This run uses the IHP SG13G2 PDK with a modified .lib file. The gates' delay, capacitance and power values were changed, so the results differ from those of the original IHP SG13G2. The other PDK files (.lef, .gds, wire RC) are unchanged.

==> config.mk <==
export PLATFORM = ihp-sg13g2
export DESIGN_NAME = mult_arbiter
export DESIGN_NICKNAME = d
export VERILOG_FILES = /design/src/rtl/mult_arbiter_pkg.sv /design/src/rtl/mult_arbiter_rr.sv /design/src/rtl/mult_arbiter.sv
export SDC_FILE = /design/constraint.sdc
export NUM_CORES = 1
export LEC_CHECK = 0
export BUFFER_PORTS_ARGS = -buffer_cell sg13g2_buf_2
export CAP_MARGIN = 20
export CORE_MARGIN = 30
export CORE_UTILIZATION = 40
export CTS_CLUSTER_DIAMETER = 120
export DETAILED_ROUTE_END_ITERATION = 10
export LIB_FILES = /design/modified/sg13g2_stdcell_typ_1p20V_25C.lib
export PLACE_DENSITY = 0.75
export SLEW_MARGIN = 0
export SYNTH_ARGS = -nofsm -noshare
export SYNTH_HDL_FRONTEND = slang
export SYNTH_SLANG_ARGS = --single-unit
==> constraint.sdc <==
create_clock -name clk -period 2.44 [get_ports clk]
set_input_delay 0.488 -clock clk [delete_from_list [all_inputs] [get_ports clk]]
set_output_delay 0.488 -clock clk [all_outputs]
set_load 0.01 [all_outputs]
==> src/rtl/mult_arbiter_pkg.sv <==
// Shared helpers for the multiplier arbiter: id-width sizing and defaults.
package mult_arbiter_pkg;

  localparam int DEF_D_W   = 8;
  localparam int DEF_N_REQ = 4;
  localparam int DEF_LAT   = 3;

  // Bits needed to name one of n requesters; never less than one bit.
  function automatic int id_width(input int n);
    return (n <= 2) ? 1 : $clog2(n);
  endfunction

endpackage

==> src/rtl/mult_arbiter_rr.sv <==
// Round-robin search: first asserted request at or after ptr, wrapping.
module rr_arbiter
  import mult_arbiter_pkg::*;
#(
  parameter int N_REQ = DEF_N_REQ,
  parameter int ID_W  = id_width(N_REQ)
) (
  input  logic [N_REQ-1:0] req,
  input  logic [ID_W-1:0]  ptr,
  output logic [N_REQ-1:0] grant,
  output logic [ID_W-1:0]  grant_id,
  output logic             grant_vld
);

  int idx;

  // Walk offsets from farthest to nearest so the nearest hit is written last and wins.
  always_comb begin
    grant     = '0;
    grant_id  = '0;
    grant_vld = 1'b0;
    idx       = 0;
    for (int k = N_REQ - 1; k >= 0; k--) begin
      idx = int'(ptr) + k;
      if (idx >= N_REQ) idx = idx - N_REQ;
      if (req[idx[ID_W-1:0]]) begin
        grant_id  = idx[ID_W-1:0];
        grant_vld = 1'b1;
      end
    end
    if (grant_vld) grant[grant_id] = 1'b1;
  end

endmodule

==> src/rtl/mult_arbiter.sv <==
// Shares one pipelined multiplier among N_REQ requesters; a tag pipeline that
// tracks the multiplier latency routes each product back to its originator.
module mult_arbiter
  import mult_arbiter_pkg::*;
#(
  parameter int D_W    = DEF_D_W,
  parameter int N_REQ  = DEF_N_REQ,
  parameter int LAT    = DEF_LAT,
  parameter int SIGNED = 0
) (
  input  logic                     clk,
  input  logic                     rst,
  input  logic                     en,
  input  logic [N_REQ-1:0]         req_valid,
  input  logic [N_REQ*D_W-1:0]     req_a,
  input  logic [N_REQ*D_W-1:0]     req_b,
  output logic [N_REQ-1:0]         req_ready,
  output logic [D_W-1:0]           mult_a,
  output logic [D_W-1:0]           mult_b,
  input  logic [2*D_W-1:0]         mult_out,
  output logic [N_REQ-1:0]         resp_valid,
  output logic [2*D_W-1:0]         resp_data,
  output logic [$clog2(LAT+1)-1:0] inflight,
  output logic                     busy
);

  localparam int ID_W  = id_width(N_REQ);
  localparam int CNT_W = $clog2(LAT+1);

  // SIGNED only selects the external multiplier mode; operands here are opaque bits.
  typedef struct packed {
    logic            vld;
    logic [ID_W-1:0] id;
  } tag_t;

  logic [ID_W-1:0]  ptr_reg;
  logic [CNT_W-1:0] inflight_reg;
  tag_t             tag_reg [LAT];
  tag_t             last_tag;

  logic [N_REQ-1:0] req_masked;
  logic [ID_W-1:0]  grant_id;
  logic             transfer;

  // Nothing is offered for arbitration while disabled or held in reset.
  assign req_masked = req_valid & {N_REQ{en & rst}};

  rr_arbiter #(
    .N_REQ (N_REQ),
    .ID_W  (ID_W)
  ) u_rr (
    .req       (req_masked),
    .ptr       (ptr_reg),
    .grant     (req_ready),
    .grant_id  (grant_id),
    .grant_vld (transfer)
  );

  // Steer the granted operand pair to the multiplier; idle cycles present zeros.
  always_comb begin
    mult_a = '0;
    mult_b = '0;
    if (transfer) begin
      mult_a = req_a[grant_id*D_W +: D_W];
      mult_b = req_b[grant_id*D_W +: D_W];
    end
  end

  // Pointer moves just past the requester that was served.
  always_ff @(posedge clk or negedge rst) begin
    if (!rst)
      ptr_reg <= '0;
    else if (transfer)
      ptr_reg <= (grant_id == ID_W'(N_REQ - 1)) ? '0 : grant_id + 1'b1;
  end

  // Stage 0 captures who was granted this cycle (vld=0 marks a bubble).
  always_ff @(posedge clk or negedge rst) begin
    if (!rst) tag_reg[0] <= '0;
    else      tag_reg[0] <= '{vld: transfer, id: grant_id};
  end

  // Remaining stages delay the tag in lock-step with the multiplier pipeline.
  for (genvar gi = 1; gi < LAT; gi++) begin : g_tag
    always_ff @(posedge clk or negedge rst) begin
      if (!rst) tag_reg[gi] <= '0;
      else      tag_reg[gi] <= tag_reg[gi-1];
    end
  end

  assign last_tag = tag_reg[LAT-1];

  // The last stage lines up with the product currently on mult_out.
  for (genvar gi = 0; gi < N_REQ; gi++) begin : g_resp
    assign resp_valid[gi] = last_tag.vld && (last_tag.id == ID_W'(gi));
  end
  assign resp_data = last_tag.vld ? mult_out : '0;

  // Outstanding-op count: issue adds one, retire removes one, both cancel.
  always_ff @(posedge clk or negedge rst) begin
    if (!rst)
      inflight_reg <= '0;
    else if (transfer && !last_tag.vld)
      inflight_reg <= inflight_reg + 1'b1;
    else if (!transfer && last_tag.vld)
      inflight_reg <= inflight_reg - 1'b1;
  end

  assign inflight = inflight_reg;
  assign busy     = (inflight_reg != '0);

endmodule

==> ihp-sg13g2_excerpts/config.mk <==
# Some lines of ihp-sg13g2/config.mk
# A value set with ?= is a default, which the design's own settings replace.
export DONT_USE_CELLS += \
sg13g2_lgcp_1 \
sg13g2_sighold \
sg13g2_slgcp_1 \
sg13g2_dfrbp_2
export IO_PLACER_V ?= Metal2
export IO_PLACER_H ?= Metal3
export MIN_ROUTING_LAYER    ?= Metal2
export MAX_ROUTING_LAYER    ?= Metal5
==> ihp-sg13g2_excerpts/tech.lef <==
# Some lines of ihp-sg13g2/lef/sg13g2_tech.lef
LAYER Metal1
  TYPE ROUTING ;
  DIRECTION HORIZONTAL ;
  PITCH 0.42 ;
  WIDTH 0.16 ;
END Metal1
LAYER Metal2
  TYPE ROUTING ;
  DIRECTION VERTICAL ;
  PITCH 0.48 ;
  WIDTH 0.20 ;
END Metal2
LAYER Metal3
  TYPE ROUTING ;
  DIRECTION HORIZONTAL ;
  PITCH 0.42 ;
  WIDTH 0.20 ;
END Metal3
LAYER Metal4
  TYPE ROUTING ;
  DIRECTION VERTICAL ;
  PITCH 0.48 ;
  WIDTH 0.20 ;
END Metal4
LAYER Metal5
  TYPE ROUTING ;
  DIRECTION HORIZONTAL ;
  PITCH 0.42 ;
  WIDTH 0.20 ;
END Metal5
# Some lines of ihp-sg13g2/lef/sg13g2_stdcell.lef
SITE CoreSite
  CLASS CORE ;
  SIZE 0.48 BY 3.78 ;
END CoreSite
==> ihp-sg13g2_excerpts/setRC.tcl <==
# Some lines of ihp-sg13g2/setRC.tcl
# Resistance in kohm and capacitance in pF, per um of wire. Final timing uses extracted values instead.
set_layer_rc -layer Metal2 -resistance 2.53519E-03 -capacitance 1.69121E-04
set_layer_rc -layer Metal3 -resistance 1.54329E-03 -capacitance 1.82832E-04
set_layer_rc -layer Metal4 -resistance 6.31424E-04 -capacitance 1.66454E-04
set_layer_rc -layer Metal5 -resistance 6.84051E-04 -capacitance 8.57431E-05
set_wire_rc -signal -resistance 2.07259E-03 -capacitance 1.73072E-04
set_wire_rc -clock -resistance 2.48603E-03 -capacitance 1.44812E-04
==> ihp-sg13g2_excerpts/modified/cells.lib <==
/* modified .lib (not the original values) */
/* An excerpt, not the whole library; the values are the modified ones that the flow read. It holds,
   for a selection of cell families, the type with the most total area after synthesis (run 1). Some
   cells of the worst setup path after layout (run 1) are included. Delay tables are given for some
   arcs of that path, cut to the rows and columns near its slews and loads. Of an arc's conditions,
   only those that set its delay on the path are kept. The other tables are samples, cut to their
   first index points. Other cells, attributes and tables are omitted. */
/* /design/modified/sg13g2_stdcell_typ_1p20V_25C.lib (modified) */
library (sg13g2_stdcell_typ_1p20V_25C) {
  delay_model : table_lookup;
  capacitive_load_unit (1,pf);
  leakage_power_unit : "1pW";
  time_unit : "1ns";
  voltage_unit : "1V";
  nom_voltage : 1.2;
  power_lut_template (POWER_7x7ds1) {
    variable_1 : input_transition_time;
    variable_2 : total_output_net_capacitance;
  }
  lu_table_template (TIMING_DELAY_7x7ds1) {
    variable_1 : input_net_transition;
    variable_2 : total_output_net_capacitance;
  }
  power_lut_template (passive_POWER_7x1ds1) {
    variable_1 : input_transition_time;
  }
  cell (sg13g2_a21o_1) {
    area : 12.7008;
    pin (X) {
      direction : "output";
      function : "((A1*A2)+B1)";
      max_capacitance : 0.3;
      timing () {
        related_pin : "A2";
        timing_sense : positive_unate;
        timing_type : combinational;
        when : "!B1";
        cell_fall (TIMING_DELAY_7x7ds1) {
          index_1 ("0.0186, 0.0966");
          index_2 ("0.0234, 0.039");
          values ( \
            "0.24755, 0.30182", \
            "0.295413, 0.34959" \
          );
        }
      }
    }
    pin (A1) {
      direction : "input";
      capacitance : 0.00255453;
    }
    pin (A2) {
      direction : "input";
      capacitance : 0.0026389;
    }
    pin (B1) {
      direction : "input";
      capacitance : 0.00247373;
    }
  }
  cell (sg13g2_a21oi_1) {
    area : 9.072;
    pin (Y) {
      direction : "output";
      function : "!((A1*A2)+B1)";
      max_capacitance : 0.3;
      timing () {
        related_pin : "A2";
        timing_sense : negative_unate;
        timing_type : combinational;
        cell_fall (TIMING_DELAY_7x7ds1) {
          index_1 ("0.0966, 0.174");
          index_2 ("0.001, 0.0234");
          values ( \
            "0.108788, 0.263374", \
            "0.137184, 0.311885" \
          );
        }
      }
    }
    pin (A1) {
      direction : "input";
      capacitance : 0.00283308;
    }
    pin (A2) {
      direction : "input";
      capacitance : 0.00286652;
    }
    pin (B1) {
      direction : "input";
      capacitance : 0.00270559;
    }
  }
  cell (sg13g2_a22oi_1) {
    area : 10.8486;
    cell_leakage_power : 262.455;
    pin (Y) {
      direction : "output";
      function : "!((A1*A2)+(B1*B2))";
      max_capacitance : 0.3;
      internal_power () {
        related_pin : "B2";
        rise_power (POWER_7x7ds1) {
          index_1 ("0.0186, 0.0966");
          index_2 ("0.001, 0.0234");
          values ( \
            "0.00332402, 0.0036379", \
            "0.00298387, 0.00334745" \
          );
        }
      }
    }
    pin (A1) {
      direction : "input";
      capacitance : 0.00291739;
    }
    pin (A2) {
      direction : "input";
      capacitance : 0.00290995;
    }
    pin (B1) {
      direction : "input";
      capacitance : 0.0028556;
    }
    pin (B2) {
      direction : "input";
      capacitance : 0.00283447;
    }
  }
  cell (sg13g2_and3_1) {
    area : 12.7008;
    cell_leakage_power : 212.66;
    pin (X) {
      direction : "output";
      function : "(A*B*C)";
      max_capacitance : 0.3;
      timing () {
        related_pin : "A";
        timing_sense : positive_unate;
        timing_type : combinational;
        cell_rise (TIMING_DELAY_7x7ds1) {
          index_1 ("0.0186, 0.0966, 0.174");
          index_2 ("0.001, 0.0234");
          values ( \
            "0.0997894, 0.183714", \
            "0.135087, 0.219578", \
            "0.160782, 0.246977" \
          );
        }
      }
    }
    pin (A) {
      direction : "input";
      capacitance : 0.00233286;
    }
    pin (B) {
      direction : "input";
      capacitance : 0.00231326;
    }
    pin (C) {
      direction : "input";
      capacitance : 0.00232068;
    }
  }
  cell (sg13g2_buf_1) {
    area : 7.2576;
    cell_leakage_power : 141.206;
    pin (X) {
      direction : "output";
      function : "A";
      max_capacitance : 0.3;
    }
    pin (A) {
      direction : "input";
      capacitance : 0.00194652;
    }
  }
  cell (sg13g2_buf_2) {
    area : 9.072;
    pin (X) {
      direction : "output";
      function : "A";
      max_capacitance : 0.6;
      timing () {
        related_pin : "A";
        timing_sense : positive_unate;
        timing_type : combinational;
        cell_fall (TIMING_DELAY_7x7ds1) {
          index_1 ("0.0186, 0.0966");
          index_2 ("0.001, 0.0468");
          values ( \
            "0.0677629, 0.13605", \
            "0.108035, 0.177765" \
          );
        }
      }
    }
    pin (A) {
      direction : "input";
      capacitance : 0.00225256;
    }
  }
  cell (sg13g2_dfrbpq_1) {
    area : 48.9888;
    cell_leakage_power : 796.405;
    pin (Q) {
      direction : "output";
      function : "IQ";
      max_capacitance : 0.3;
      timing () {
        related_pin : "CLK";
        timing_sense : non_unate;
        timing_type : rising_edge;
        cell_rise (TIMING_DELAY_7x7ds1) {
          index_1 ("0.0186, 0.0966");
          index_2 ("0.001, 0.0234, 0.039");
          values ( \
            "0.179759, 0.254789, 0.304603", \
            "0.222965, 0.298657, 0.348604" \
          );
        }
      }
    }
    pin (CLK) {
      direction : "input";
      capacitance : 0.00254811;
      internal_power () {
        rise_power (passive_POWER_7x1ds1) {
          index_1 ("0.0186, 0.0966, 0.174");
          values ( \
            "0.0128143, 0.0123662, 0.0123968" \
          );
        }
      }
    }
    pin (D) {
      direction : "input";
      capacitance : 0.00130605;
    }
    pin (RESET_B) {
      direction : "input";
      capacitance : 0.00467973;
    }
    ff (IQ,IQN) {
      clear : "RESET_B'";
      clocked_on : "CLK";
      next_state : "D";
    }
  }
  cell (sg13g2_inv_1) {
    area : 5.4432;
    cell_leakage_power : 109.626;
    pin (Y) {
      direction : "output";
      function : "!(A)";
      max_capacitance : 0.3;
      timing () {
        related_pin : "A";
        timing_sense : negative_unate;
        timing_type : combinational;
        cell_rise (TIMING_DELAY_7x7ds1) {
          index_1 ("0.0186, 0.0966");
          index_2 ("0.001, 0.0234, 0.039");
          values ( \
            "0.0215929, 0.0891417, 0.134544", \
            "0.0418251, 0.133748, 0.180959" \
          );
        }
      }
    }
    pin (A) {
      direction : "input";
      capacitance : 0.00237998;
    }
  }
  cell (sg13g2_mux2_1) {
    area : 18.144;
    cell_leakage_power : 273.436;
    pin (X) {
      direction : "output";
      function : "(!S*A0)+(S*A1)";
      max_capacitance : 0.3;
      timing () {
        related_pin : "A0";
        timing_sense : positive_unate;
        timing_type : combinational;
        cell_rise (TIMING_DELAY_7x7ds1) {
          index_1 ("0.0186, 0.0966");
          index_2 ("0.001, 0.0234");
          values ( \
            "0.123642, 0.234164", \
            "0.179222, 0.290264" \
          );
        }
      }
      internal_power () {
        related_pin : "S";
        rise_power (POWER_7x7ds1) {
          index_1 ("0.0186, 0.0966, 0.174");
          index_2 ("0.001, 0.0234");
          values ( \
            "0.0107106, 0.0111597", \
            "0.0106028, 0.0110291", \
            "0.010566, 0.0109088" \
          );
        }
      }
    }
    pin (A0) {
      direction : "input";
      capacitance : 0.00208541;
    }
    pin (A1) {
      direction : "input";
      capacitance : 0.00216346;
    }
    pin (S) {
      direction : "input";
      capacitance : 0.00378773;
    }
  }
  cell (sg13g2_nand2b_1) {
    area : 9.072;
    cell_leakage_power : 155.628;
    pin (Y) {
      direction : "output";
      function : "!(!A_N*B)";
      max_capacitance : 0.3;
      timing () {
        related_pin : "B";
        timing_sense : negative_unate;
        timing_type : combinational;
        cell_fall (TIMING_DELAY_7x7ds1) {
          index_1 ("0.0966, 0.174");
          index_2 ("0.001, 0.0234");
          values ( \
            "0.0758497, 0.208278", \
            "0.0935281, 0.24655" \
          );
        }
      }
    }
    pin (A_N) {
      direction : "input";
      capacitance : 0.00186101;
    }
    pin (B) {
      direction : "input";
      capacitance : 0.00251106;
    }
  }
  cell (sg13g2_nor2b_1) {
    area : 9.072;
    cell_leakage_power : 296.988;
    pin (Y) {
      direction : "output";
      function : "!(A+!B_N)";
      max_capacitance : 0.3;
      timing () {
        related_pin : "A";
        timing_sense : negative_unate;
        timing_type : combinational;
        cell_rise (TIMING_DELAY_7x7ds1) {
          index_1 ("0.0186, 0.0966, 0.174");
          index_2 ("0.001, 0.0234, 0.039");
          values ( \
            "0.0501572, 0.238685, 0.366724", \
            "0.0827208, 0.288771, 0.416973", \
            "0.100275, 0.336259, 0.466483" \
          );
        }
      }
    }
    pin (A) {
      direction : "input";
      capacitance : 0.00222184;
    }
    pin (B_N) {
      direction : "input";
      capacitance : 0.00172211;
    }
  }
  cell (sg13g2_o21ai_1) {
    area : 9.072;
    cell_leakage_power : 139.304;
    pin (Y) {
      direction : "output";
      function : "!((A1+A2)*B1)";
      max_capacitance : 0.3;
      timing () {
        related_pin : "A1";
        timing_sense : negative_unate;
        timing_type : combinational;
        cell_rise (TIMING_DELAY_7x7ds1) {
          index_1 ("0.0186, 0.0966");
          index_2 ("0.001, 0.0234, 0.039");
          values ( \
            "0.0975886, 0.326495, 0.483237", \
            "0.139209, 0.373807, 0.530961" \
          );
        }
      }
    }
    pin (A1) {
      direction : "input";
      capacitance : 0.00360756;
    }
    pin (A2) {
      direction : "input";
      capacitance : 0.00357444;
    }
    pin (B1) {
      direction : "input";
      capacitance : 0.0034343;
    }
  }
  cell (sg13g2_or2_1) {
    area : 9.072;
    cell_leakage_power : 142.47;
    pin (X) {
      direction : "output";
      function : "(A+B)";
      max_capacitance : 0.3;
      timing () {
        related_pin : "A";
        timing_sense : positive_unate;
        timing_type : combinational;
        cell_rise (TIMING_DELAY_7x7ds1) {
          index_1 ("0.0186, 0.0966, 0.174");
          index_2 ("0.001, 0.0234, 0.039");
          values ( \
            "0.052421, 0.113777, 0.15417", \
            "0.0869833, 0.148826, 0.189268", \
            "0.109272, 0.171924, 0.212327" \
          );
        }
      }
    }
    pin (A) {
      direction : "input";
      capacitance : 0.00195031;
    }
    pin (B) {
      direction : "input";
      capacitance : 0.00181472;
    }
  }
  cell (sg13g2_xnor2_1) {
    area : 14.5152;
    cell_leakage_power : 212.296;
    pin (Y) {
      direction : "output";
      function : "!(A^B)";
      max_capacitance : 0.3;
      timing () {
        related_pin : "A";
        timing_sense : non_unate;
        timing_type : combinational;
        cell_rise (TIMING_DELAY_7x7ds1) {
          index_1 ("0.0186, 0.0966");
          index_2 ("0.001, 0.0234, 0.039");
          values ( \
            "0.0723468, 0.247932, 0.367542", \
            "0.108977, 0.290715, 0.410809" \
          );
        }
      }
    }
    pin (A) {
      direction : "input";
      capacitance : 0.0062964;
    }
    pin (B) {
      direction : "input";
      capacitance : 0.00569891;
    }
  }
}
(results with the modified .lib)
=== Word level (Yosys, flattened, before mapping) ===
Index checks and enable logic that the tools add are counted.
Widths: inputs -> output; s select.

* Eq/ne operators: 4
* $add $sub $neg: 10
* Magnitude comparators: 10
* Bitwise gates (word level): 2
* Reductions and logical operators: 12
* Shifts and indexed selects: 2
* Mux-type cells: 29
* $mul: 0
* Divide/modulo/power cells: 0

{| class="wikitable"
|+ Operators with widths
! operator !! count
|-
| $shiftx 32x6->8 || 2
|-
| $mux 2 || 11
|-
| $mux 16 || 1
|-
| $mux 8 || 2
|-
| $lt 2x3->1 const B || 5
|-
| $sub 2x1->2 const B || 5
|-
| $ge 3x3->1 const B || 3
|-
| $mux 1 || 9
|-
| $bmux 1 s2 || 4
|-
| $logic_and 1x1->1 || 7
|-
| $add 2x2->3 const B || 2
|-
| $eq 2x2->1 const B || 3
|-
| $add 2x1->2 const B || 2
|-
| $and 4x4->4 || 1
|-
| $mux 4 || 1
|-
| $reduce_bool 2->1 || 2
|-
| $add 2x1->3 const B || 1
|-
| $ge 2x3->1 const B || 1
|-
| $demux 1 s2 || 1
|-
| $eq 2x1->1 const B || 1
|-
| $ge 2x1->1 const B || 1
|-
| $logic_not 1->1 || 2
|-
| $logic_not 2->1 || 1
|-
| $and 1x1->1 || 1
|}

* Register bits after elaboration: 13
* Bits in latches: 0
* Word-level logic and storage cells: 77
* Bits in read-only memories: 0
* Input port bits: 87
* Bits in writable memories: 0
* Memories kept: 0

=== Logic depth before layout (Yosys ltp) ===
Gate-level depths: netlist (run 1).

* Word-level depth: 14
* Depth in mapped cells: 9
* Gate-level depth less buffers: 6

=== By module ===
A second synthesis (run 1) with hierarchy kept.

* Cells, all modules: 126
* Area total of the unflattened synthesis: 2295.2 um^2

{| class="wikitable"
|+ Modules (own cells, without submodules)
! module !! seq. area each (um^2) !! cells each !! area each (um^2) !! instances
|-
| mult_arbiter || 636.9 || 92 || 1923.2 || 1
|-
| rr_arbiter || 0.0 || 34 || 372.0 || 1
|}

=== Least setup slack after synthesis (run 1) ===
No wires, ideal clock.

* Path type: input to output
* Start: input req_valid[3]
* End: output mult_a[0]
* Stages on the path: 7
* Path buffers: 2
* Data required time: 1952 ps
* Slack: 396 ps
* Data arrival time: 1556 ps
* Cell sequence: or2_1 -> buf_2 -> nand2_2 -> a21oi_2 -> buf_8 -> mux2_1 -> a21o_1

* Word-level cells in the longest chain between the ends: 9

{| class="wikitable"
|+ RTL lines
! what !! RTL line !! RTL
|-
| start: declaration || mult_arbiter.sv:14 || <nowiki>input logic [N_REQ-1:0] req_valid,</nowiki>
|-
| $and 4x4->4 (*) || mult_arbiter.sv:46 || <nowiki>assign req_masked = req_valid & {N_REQ{en & rst}};</nowiki>
|-
| $bmux 1 s2 || mult_arbiter_rr.sv:26 || <nowiki>if (req[idx[ID_W-1:0]]) begin</nowiki>
|-
| $mux 1 (implied by the code) || mult_arbiter_rr.sv:26 ||
|-
| $mux 2 (4 in series) || mult_arbiter_rr.sv:26 ||
|-
| $shiftx 32x6->8 || mult_arbiter.sv:64 || <nowiki>mult_a = req_a[grant_id*D_W +: D_W];</nowiki>
|-
| $mux 8 (*) || mult_arbiter.sv:63 || <nowiki>if (transfer) begin</nowiki>
|-
| end: declaration || mult_arbiter.sv:18 || <nowiki>output logic [D_W-1:0] mult_a,</nowiki>
|}

Every way passes the cells marked *; elsewhere a longest branch is shown, timed or not. The select of a mux whose other input is x is not followed.

=== Worst setup path in the final report (run 1) ===
* Start: register ptr_reg[0]
* End: output mult_b[0]

* Word-level cells in the longest chain between the ends: 11

{| class="wikitable"
|+ RTL lines
! what !! RTL line !! RTL
|-
| start: declaration || mult_arbiter.sv:36 || <nowiki>logic [ID_W-1:0] ptr_reg;</nowiki>
|-
| start signal: assignment || mult_arbiter.sv:74 || <nowiki>ptr_reg <= (grant_id == ID_W'(N_REQ - 1)) ? '0 : grant_id + 1'b1;</nowiki>
|-
| $add 2x2->3 || mult_arbiter_rr.sv:24 || <nowiki>idx = int'(ptr) + k;</nowiki>
|-
| $ge 3x3->1 / $sub 2x1->2 (equally long branches) || mult_arbiter_rr.sv:25 || <nowiki>if (idx >= N_REQ) idx = idx - N_REQ;</nowiki>
|-
| $mux 2 || mult_arbiter_rr.sv:25 ||
|-
| $bmux 1 s2 || mult_arbiter_rr.sv:26 ||
|-
| $mux 1 (implied by the code) || mult_arbiter_rr.sv:26 ||
|-
| $mux 2 (4 in series) || mult_arbiter_rr.sv:26 ||
|-
| $shiftx 32x6->8 || mult_arbiter.sv:65 || <nowiki>mult_b = req_b[grant_id*D_W +: D_W];</nowiki>
|-
| $mux 8 (*) || mult_arbiter.sv:63 ||
|-
| end: declaration || mult_arbiter.sv:19 || <nowiki>output logic [D_W-1:0] mult_b,</nowiki>
|}

Marks and branches as above.

=== Cells and area after synthesis (run 1), for the excerpt's cell types ===
{| class="wikitable"
|+ Cells by type
! library cell !! count !! total area (um^2)
|-
| dfrbpq_1 || 13 || 636.9
|-
| a22oi_1 || 33 || 358.0
|-
| a21oi_1 || 34 || 308.4
|-
| mux2_1 || 17 || 308.4
|-
| a21o_1 || 18 || 228.6
|-
| and3_1 || 17 || 215.9
|-
| inv_1 || 18 || 98.0
|-
| buf_1 || 11 || 79.8
|-
| buf_2 || 7 || 63.5
|-
| nor2b_1 || 5 || 45.4
|-
| xnor2_1 || 3 || 43.5
|-
| nand2b_1 || 4 || 36.3
|-
| or2_1 || 2 || 18.1
|-
| o21ai_1 || 1 || 9.1
|-
| types not in the excerpt (13) || 40 || 426.4
|-
| all cells || 223 || 2876.4
|}

=== Slew, load and delay along the final worst setup path (run 1) ===
Extracted parasitics: loads include the wires, and delays are computed at the effective capacitance, not at the whole load.

* Path type: register to output
* Clock arrival at the launching flip-flop: 0.1824 ns

{| class="wikitable"
|+ Arcs
! library cell !! arc !! edges !! input wire delay (ns) !! slew at the input (ns) !! load (pF) !! arc delay (ns) !! output arrival (ns)
|-
| dfrbpq_1 || CLK->Q || rise->rise || 0.0000 || 0.0468 || 0.0203 || 0.2600 || 0.4424
|-
| nand2b_1 || B->Y || rise->fall || 0.0002 || 0.1032 || 0.0074 || 0.1154 || 0.5581
|-
| a21o_1 || A2->X || fall->fall || 0.0001 || 0.0768 || 0.0255 || 0.2904 || 0.8485
|-
| buf_1 || A->X || fall->fall || 0.0002 || 0.1362 || 0.0255 || 0.1748 || 1.0236
|-
| buf_1 || A->X || fall->fall || 0.0004 || 0.0954 || 0.0342 || 0.1837 || 1.2077
|-
| a22oi_1 || B2->Y || fall->rise || 0.0007 || 0.1240 || 0.0062 || 0.1747 || 1.3831
|-
| a21oi_1 || A2->Y || rise->fall || 0.0001 || 0.1468 || 0.0052 || 0.1584 || 1.5416
|-
| a21o_1 || B1->X || fall->fall || 0.0000 || 0.0947 || 0.0035 || 0.1935 || 1.7351
|-
| buf_2 || A->X || fall->fall || 0.0000 || 0.0441 || 0.0163 || 0.1038 || 1.8389
|}

* Data arrival time: 1.8392 ns
* Data required time: 1.9520 ns
* Slack: 0.1128 ns

(results with the modified .lib)
==> out/qor.yml, run 1 <==
run_status:
  outcome: "complete, no violations"
cells_and_area:
  antenna-diode-count: 0
  drive_above_1_share: 0.3869
  final_core_util: 0.5868
  largest_reg_flops: 6
  area_growth_pct: 43.25
  nNetsFinal: 455
sta:
  post-route-period-util: 0.9538
  worst_pin_slew_ns: 0.3836
  setup-violations-final: 0
  drv_fanout: 0
  finalCriticalPeriod_ns: 2.327
  max_freq_ghz: 0.4297
  finalHoldViolCount: 0
  setup_tns_ns: 0
  skew_ns: 0.002302
  rsz0062_at_grt: "false"
  slew_headroom: 0.8470
  report.final.slew_viol_count: 0
synth:
  post-synth-top-count-cell: "a21oi_1"
  syn-cell-area_um2: 2878
  yosysTopAreaCell: "dfrbpq_1"
  synth.top_cells.by_area: "dfrbpq_1 22%, a22oi_1 12%, a21oi_1 11%"
  postSynthAreaPerCell_um2: 12.90
  ys_ff_latch: 13
  yosysSeqAreaShare: 0.2214
  synth_top_area_share: 0.2214
  synth_commonest_cells: "34 x a21oi_1, 33 x a22oi_1, 21 x and2_1"
  synth_cells: 223
  syn_nets: 310
  synth_cell_types: 27
  yosysWarningCount: 1
  synth_flop_cell: "dfrbpq_1"
route:
  dr.pass1.iters: 5
  drt_iter0_drc: 83
  ant_nets: 0
  wirelength_um: 10280
  dr_total_vias: 1994
  drc: 0
  routedWlPerCell_um: 28.02
  viasPerCell: 5.433
global_routing:
  track_usage: 0.06197
  overflow: 0
  grt_pass1_wl_um: 14770
  grt_pass1_vias: 2085
  grt_max_degree: 9
  antenna_found_initial: 0
clocking:
  clk-insertion-delay-late_ns: 0.18
  cts_made_buffers: 3
  path_clk_slew_ns: 0.05
  clockBufferDepth: 2
  htree_levels: 1
  tritoncts: "done"
  cts.sinks: 13
  cts_root_buffer: "buf_4"
  postCtsHoldBufs: 0
critical_path:
  setup.worst_path.start: "ptr_reg[0]"
  r2r_start: "ptr_reg[1]"
  worstPathRequired_ns: 1.95
  path_class: "reg2out"
  arrival_ns: 1.84
  crit_path_end_kind: "output pin"
  startpoint_type: "register"
  crit_fanout: 8
hold_path:
  hp-class: "reg2reg"
  hp-start: "tag_reg[4]"
run:
  maxCapViolations: 0
die:
  core_area_um2: 7025
  die_w_um: 144.8
  n_tap_cell: 0
  rows: 22
  ioPinCount: 130
  start_util: 0.4096
  die_y_um: 144.8
  die-area_um2: 20970
power:
  p_leak_nw: 296.3
  vdd_drop_max_mv: 1.038
  p_per_area_nw_per_um2: 223.5
placed_design:
  place_hpwl_um: 9147
  globalplace.congestion: 0.6198
  io_buffers: 129
==> layout by cell type, fill, tap and decap left out, types with 2 or more instances in the layout <==
| cell | instances |
|---|---|
| a21o_1 | 18 |
| a21oi_1 | 34 |
| a22oi_1 | 33 |
| and2_1 | 21 |
| and3_1 | 17 |
| and4_1 | 2 |
| buf_1 | 27 |
| buf_2 | 136 |
| buf_4 | 3 |
| dfrbpq_1 | 13 |
| inv_1 | 19 |
| mux2_1 | 17 |
| nand2_1 | 2 |
| nand2b_1 | 4 |
| nor2_1 | 3 |
| nor2b_1 | 5 |
| or2_1 | 2 |
| xnor2_1 | 3 |
==> per-stage QoR <==
step / hold slack, ns / cells / power, W / setup WS [ns] / cell area (um2)
after global routing: 0.2290 / 367 / 0.0009622 / 0.0005789 / 4122
after detailed placement: 0.2123 / 361 / 0.0008012 / 0.07965 / 4052
final: 0.2263 / 367 / 0.0009212 / 0.1128 / 4122
after CTS: 0.2270 / 365 / 0.0009213 / 0.05358 / 4101
after global placement: 0.2117 / 361 / 0.0007917 / 0.1532 / 4052
after floorplan: 0.2115 / 223 / 0.0006112 / 0.3961 / 2878
==> worst max-delay path, stage by stage (launching register included) <==
cell and delay [ns]:
dfrbpq_1 0.26, nand2b_1 0.12, a21o_1 0.29, buf_1 0.17, buf_1 0.18, a22oi_1 0.17, a21oi_1 0.16, a21o_1 0.19
buf_2 0.10
==> worst paths after layout <==
kind | endpoint | slack, ns | depth (start not counted)
min in group asynchronous | last_tag[2] | 0.69 | 2
setup / recovery | mult_b[0] | 0.11 | 8
setup reg to reg | ptr_reg[0] | 0.86 | 7
hold reg to reg | last_tag[1] | 0.23 | 0
max in group asynchronous | tag_reg[6] | 1.46 | 3
hold / removal | last_tag[1] | 0.23 | 0
==> per-layer routing <==
layer / vias up / routed length (um) / GRT usage
Metal4: 0 / 89 / 0
Metal5: - / 0 / 0
Metal3: 29 / 5433 / 0.1194
Metal2: 868 / 4758 / 0.1288
Metal1: 1097 / - / -
==> timing repair <==
item / CTS / global route
setup endpoints to repair: 0 / 16
setup buffers: 0 / 2
gates resized for setup: 0 / 4
hold endpoints to repair: 0 / 0
==> logic make-up after synthesis <==
| group | Yosys count | synth area share |
|---|---|---|
| mux | 17 | 0.1072 |
| compound gates | 87 | 0.3194 |
| xor+xnor | 3 | 0.01514 |
| buf+inv | 42 | 0.1180 |
| simple gates | 61 | 0.2189 |
| flops | 13 | 0.2214 |
==> report_power, final <==
part | switching (W) | internal, W
sequential | 0.0000150 | 0.000382
combinational | 0.000150 | 0.000253
clock | 0.0000349 | 0.0000857
==> area by class of cell <==
cell class,instances,area [um2]
Inverter,19,105.2
Fill cell,420,2903
Clock buffer,3,43.55
Clock inverter,1,5.443
Timing Repair Buffer,163,1430
Multi-Input combinational cell,168,1901
Sequential cell,13,636.9
Power figures use the tool's default switching activity.
==> inputs of run 2 (changes only) <==
Settings changed: SETUP_SLACK_MARGIN from default to 0.4.
(results with the modified .lib)
==> run 2 against run 1 <==
- sequential share of layout area shrank 1.9 points
- clock skew rose by 0.0039 ns
- combinational power is 31% higher
- via count is 9.8% higher
- cell count is 5.4% higher
- clock power up 5%
- critical endpoint is now mult_b[4]
- largest cell class unchanged
==> out/qor.yml, run 2 (synthesis results as in run 1) <==
clocking:
  tritoncts: "done"
  cts_made_buffers: 3  # unchanged
  clockBufferDepth: 2  # unchanged
  clk-insertion-delay-late_ns: 0.19  # about the same
  htree_levels: 1  # unchanged
  path_clk_slew_ns: 0.05  # about the same
  cts.sinks: 13  # unchanged
  cts_root_buffer: "buf_4"
die:
  die_y_um: 144.8  # unchanged
  rows: 22  # unchanged
  die-area_um2: 20970  # unchanged
  ioPinCount: 130  # unchanged
  core_area_um2: 7025  # unchanged
  die_w_um: 144.8  # unchanged
  n_tap_cell: 0  # unchanged
  start_util: 0.4096  # unchanged
critical_path:
  startpoint_type: "primary input"
  crit_fanout: 5  # -3
  arrival_ns: 1.68  # -0.16 ns
  crit_path_end_kind: "output pin"
  path_class: "in2out"
  worstPathRequired_ns: 1.95  # about the same
cells_and_area:
  largest_reg_flops: 6  # unchanged
  antenna-diode-count: 0  # unchanged
  final_cell_mix: "138 x buf_2, 33 x a22oi_1, 27 x a21oi_1, 26 x buf_1"
  area_growth_pct: 64.31
  multiInputGateArea_um2: 1976  # +3.9%
  drive_above_1_share: 0.4703  # +0.08336
  design_area_um2: 4728  # +15%
  nNetsFinal: 475  # +4.4%
  regArea_um2: 640.5  # +0.57%
  final_common_cell: "buf_2"
  final.fill_count: 373  # -11%
sta:
  rsz0062_at_grt: "true"
  finalCriticalPeriod_ns: 2.170  # -0.1576 ns
  finalHoldViolCount: 0  # unchanged
  report.final.slew_viol_count: 0  # unchanged
  skew_ns: 0.006218  # +0.003916 ns
  setup_tns_ns: 0  # unchanged
  post-route-period-util: 0.8892  # -0.06458
  worst_pin_slew_ns: 0.2521  # -0.1315 ns
  drv_fanout: 0  # unchanged
  slew_headroom: 0.8995  # +0.05246
  setup-violations-final: 0  # unchanged
  max_freq_ghz: 0.4609  # +7.3%
global_routing:
  antenna_found_initial: 0  # unchanged
  grt_pass1_wl_um: 15650  # +5.9%
  grt_pass1_vias: 2144  # +2.8%
  overflow: 0  # unchanged
  track_usage: 0.06623  # +0.004267
  grt_max_degree: 9  # unchanged
power:
  vdd_drop_max_mv: 1.472  # +42%
  p_per_area_nw_per_um2: 222.7  # -0.36%
  p_leak_nw: 262.6  # -11%
placed_design:
  place_hpwl_um: 9408  # +2.9%
  globalplace.congestion: 0.6194  # about the same
  post_dp_cell_area_um2: 4061  # +0.22%
  io_buffers: 129  # unchanged
route:
  wl_metal4_um: 255  # +190%
  viasPerCell: 5.659  # +4.2%
  routedWlPerCell_um: 29.21  # +4.3%
  ant_nets: 0  # unchanged
  wl_metal3_um: 5532  # +1.8%
  dr_total_vias: 2190  # +9.8%
  drt_iter0_drc: 103  # +24%
  dr.pass1.iters: 4  # -1
  wirelength_um: 11310  # +9.9%
  drc: 0  # unchanged
  metal2Wirelength_um: 5516  # +16%
run_status:
  outcome: "complete, no violations"
run:
  maxCapViolations: 0  # unchanged
hold_path:
  hp-class: "reg2reg"
run 2: critical path, stage by stage:
cell and delay (ns):
buf_16 0.05, and2_2 0.14, nand2_2 0.10, a21oi_2 0.12
buf_2 0.14, buf_8 0.10, mux2_1 0.26, a21o_1 0.18
buf_2 0.10
run 2: final timing paths:
path	start	endpoint	slack, ns	depth (start not counted)
min in group asynchronous	rst	tag_reg[3]	0.69	2
worst max-delay path	rst	mult_b[4]	0.27	9
worst min-delay path	tag_reg[5]	last_tag[2]	0.23	0
max in group asynchronous	rst	tag_reg[5]	1.43	3
worst min register to register	tag_reg[5]	last_tag[2]	0.23	0
worst max register to register	ptr_reg[1]	ptr_reg[1]	0.88	11
run 2: layer usage:
metal | vias up | global-route usage | part of all wire
Metal1 | 1134 | - | -
Metal5 | - | 0 | 0
Metal3 | 50 | 0.1186 | 0.49
Metal2 | 1006 | 0.1493 | 0.49
Metal4 | 0 | 0 | 0.023
run 2: cell type report:
| cell class | count | area share |
|---|---|---|
| multi-input combinational | 168 | 0.4179 |
| sequential | 13 | 0.1355 |
| clock inverter | 1 | 0.001151 |
| clock buffer | 3 | 0.009210 |
| inverter | 19 | 0.02226 |
| timing repair buffer | 183 | 0.4140 |
run 2: repair_timing:
action | CTS | global route
gates cloned | 0 | 0
pin swaps | 29 | 18
hold endpoints to repair | 0 | 0
hold buffers | 0 | 0
resized for setup | 45 | 26
setup buffers | 13 | 8
setup endpoints to repair | 20 | 20
run 2: report_power, final:
| group | internal, W | switching [W] |
|---|---|---|
| registers | 0.000384 | 0.0000162 |
| logic | 0.000354 | 0.000171 |
| clock network | 0.0000860 | 0.0000410 |
| total | 0.000824 | 0.000228 |
run 2: per-stage QoR:
stage	util	std cells	total power (W)	hold slack, ns	setup slack [ns]
3_3_place_gp	0.5780	362	0.0007956	0.2132	0.1200
4_1_cts	0.6387	379	0.0009926	0.2276	0.2930
5_1_grt	0.6730	387	0.001091	0.2336	0.1848
3_5_place_dp	0.5780	362	0.0008032	0.2123	0.09187
6_report	0.6730	387	0.001053	0.2269	0.2704
2_1_floorplan	-	223	0.0006113	0.2115	0.4029
==> inputs of run 3 (changes only) <==
Settings changed: CAP_MARGIN 20 to 5, RECOVER_POWER from default to 100.
(results with the modified .lib)
==> run 3 against run 2 <==
- routed wire length down 0.20%
- via count down 0.46%
- worst setup slack worse by 0.12 ns
- clock-buffer cell count unchanged
- maximum frequency down 5.1%
- clock skew down 0.00054 ns
- global-route usage unchanged
- power down 3.2%
- sequential power about the same
- sequential cell count unchanged
- critical endpoint is now mult_b[6]
- hold slack about the same
- first-iteration DRC count up 17%
==> out/qor.yml, run 3 (synthesis results as in run 1) <==
die:
  n_tap_cell: 0  # unchanged
  start_util: 0.4096  # unchanged
  die_w_um: 144.8  # unchanged
  die-area_um2: 20970  # unchanged
  core_area_um2: 7025  # unchanged
  rows: 22  # unchanged
  ioPinCount: 130  # unchanged
  die_y_um: 144.8  # unchanged
power:
  p_per_area_nw_per_um2: 221.7  # -0.43%
  pwr-share-seq: 0.392  # +0.012
  internal_power_w: 0.0007932  # -3.8%
  p_leak_nw: 265.3  # +1.0%
  p_switching_w: 0.0002254  # -1.3%
  vdd_drop_max_mv: 1.426  # -3.1%
  power_frac_comb: 0.483  # -0.016
  clkPwrFrac: 0.125  # +0.004
  p_sw_frac: 0.2212  # +0.004279
placed_design:
  dp_cells: 362  # unchanged
  dp_slack_ns: 0.09187  # unchanged
  globalplace.congestion: 0.6194  # unchanged
  io_buffers: 129  # unchanged
  place_hpwl_um: 9408  # unchanged
cells_and_area:
  largest_reg_flops: 6  # unchanged
  stdcell_count: 387  # unchanged
  area_growth_pct: 59.71
  nNetsFinal: 475  # unchanged
  antenna-diode-count: 0  # unchanged
  final_common_cell: "buf_2"
  drive_above_1_share: 0.3540  # -0.1163
  final_cell_mix: "96 x buf_2, 70 x buf_1, 33 x a22oi_1, 27 x a21oi_1, 20 x inv_1"
  final_core_util: 0.6542  # -0.01885
sta:
  setup-violations-final: 0  # unchanged
  report.final.slew_viol_count: 0  # unchanged
  skew_ns: 0.005681  # -0.0005369 ns
  worst_pin_slew_ns: 0.2547  # +0.002681 ns
  finalCriticalPeriod_ns: 2.286  # +0.1168 ns
  finalHoldViolCount: 0  # unchanged
  slew_headroom: 0.8984  # -0.001069
  max_freq_ghz: 0.4374  # -5.1%
  setup_tns_ns: 0  # unchanged
  timing.final.ws_setup_ns: 0.1536  # -0.1168 ns
  post-route-period-util: 0.9370  # +0.04785
  rsz0062_at_grt: "true"
  drv_fanout: 0  # unchanged
global_routing:
  grt_pass1_vias: 2144  # unchanged
  track_usage: 0.06623  # unchanged
  grt_pass1_wl_um: 15650  # unchanged
  antenna_found_initial: 0  # unchanged
  grt_max_degree: 9  # unchanged
  overflow: 0  # unchanged
critical_path:
  cpPeakStageDelay_ns: 0.30  # +0.04 ns
  slowest_stage: "nor4_1"
  r2r_start: "ptr_reg[1]"
  crit_path_end_kind: "output pin"
  path_class: "in2out"
  path_cells: "buf_1 > nor4_1 > nand2b_1 > inv_1 > and2_2 > buf_8 > a21o_1 > buf_1"
  startpoint_type: "primary input"
  crit_fanout: 8  # +3
  worstPathRequired_ns: 1.95  # about the same
  arrival_ns: 1.80  # +0.12 ns
  crit_top_cell: "buf_1"
  setup.worst_path.start: "req_valid[1]"
run:
  maxCapViolations: 0  # unchanged
clocking:
  path_clk_slew_ns: 0.05  # about the same
  cts_root_buffer: "buf_4"
  cts_made_buffers: 3  # unchanged
  clockBufferDepth: 2  # unchanged
  tritoncts: "done"
  clk-insertion-delay-late_ns: 0.19  # about the same
  cts.sinks: 13  # unchanged
  htree_levels: 1  # unchanged
  postCtsHoldBufs: 0  # unchanged
hold_path:
  hp-start: "tag_reg[5]"
  hp-class: "reg2reg"
route:
  viasPerCell: 5.633  # -0.46%
  routedWlPerCell_um: 29.15  # -0.20%
  dr.pass1.iters: 4  # unchanged
  drt_iter0_drc: 120  # +17%
  ant_nets: 0  # unchanged
  drc: 0  # unchanged
  dr_total_vias: 2180  # -0.46%
  wirelength_um: 11280  # -0.20%
run_status:
  outcome: "complete, no violations"
==> run 3: cell types whose count changed in the layout (fill, tap and decap cells not counted) <==
| cell | delta |
|---|---|
| buf_1 | +44 |
| buf_16 | -1 |
| buf_2 | -42 |
| buf_8 | -1 |
| inv_1 | +1 |
| inv_2 | -1 |
==> run 3: through the flow <==
stage / total power (W) / hold WS (ns) / instance area [um2]
after global placement: 0.0007956 / 0.2132 / 4061
after floorplan: 0.0006113 / 0.2115 / 2878
after detailed placement: 0.0008032 / 0.2123 / 4061
after global routing: 0.001059 / 0.2336 / 4596
after CTS: 0.0009926 / 0.2276 / 4487
final: 0.001019 / 0.2270 / 4596
==> run 3: routing by layer <==
layer / up-vias / track usage / wire length, um
Metal5: - / 0 / 0
Metal3: 45 / 0.1186 / 5513
Metal4: 0 / 0 / 208
Metal1: 1133 / - / -
Metal2: 1002 / 0.1493 / 5559
==> run 3: worst max-delay path, delay by kind of cell <==
family / cells / cell delay, ns
simple gates: 3 / 0.68
buf+inv: 4 / 0.45
compound gates: 1 / 0.17
==> run 3: cell type report <==
cell class / instances / area [um2]
Timing Repair Buffer: 183 / 1827
Clock buffer: 3 / 43.55
Sequential cell: 13 / 640.5
Fill cell: 394 / 2429
Inverter: 19 / 103.4
Multi-Input combinational cell: 168 / 1976
Clock inverter: 1 / 5.443
==> run 3: repair_timing <==
action | in CTS | in global routing
endpoints found under the hold margin | 0 | 0
resized for setup | 45 | 26
setup endpoints to repair | 20 | 20
pin swaps | 29 | 18
setup buffers | 13 | 8
==> run 3: final timing paths <==
path	to	slack [ns]	cells after the start
worst max-delay path	mult_b[6]	0.15	8
worst min-delay path	last_tag[2]	0.23	0
worst max register to register	ptr_reg[1]	0.88	11
worst min register to register	last_tag[2]	0.23	0
max in group asynchronous	tag_reg[5]	1.41	3
min in group asynchronous	tag_reg[3]	0.72	2
==> run 3: power groups by stage <==
stage	sequential, W	combinational [W]	clock (W)
2_1_floorplan	0.000403	0.000208	0
3_3_place_gp	0.000401	0.000395	0
3_5_place_dp	0.000402	0.000401	0
4_1_cts	0.000400	0.000466	0.000127
5_1_grt	0.000401	0.000521	0.000136
6_report	0.000400	0.000492	0.000127
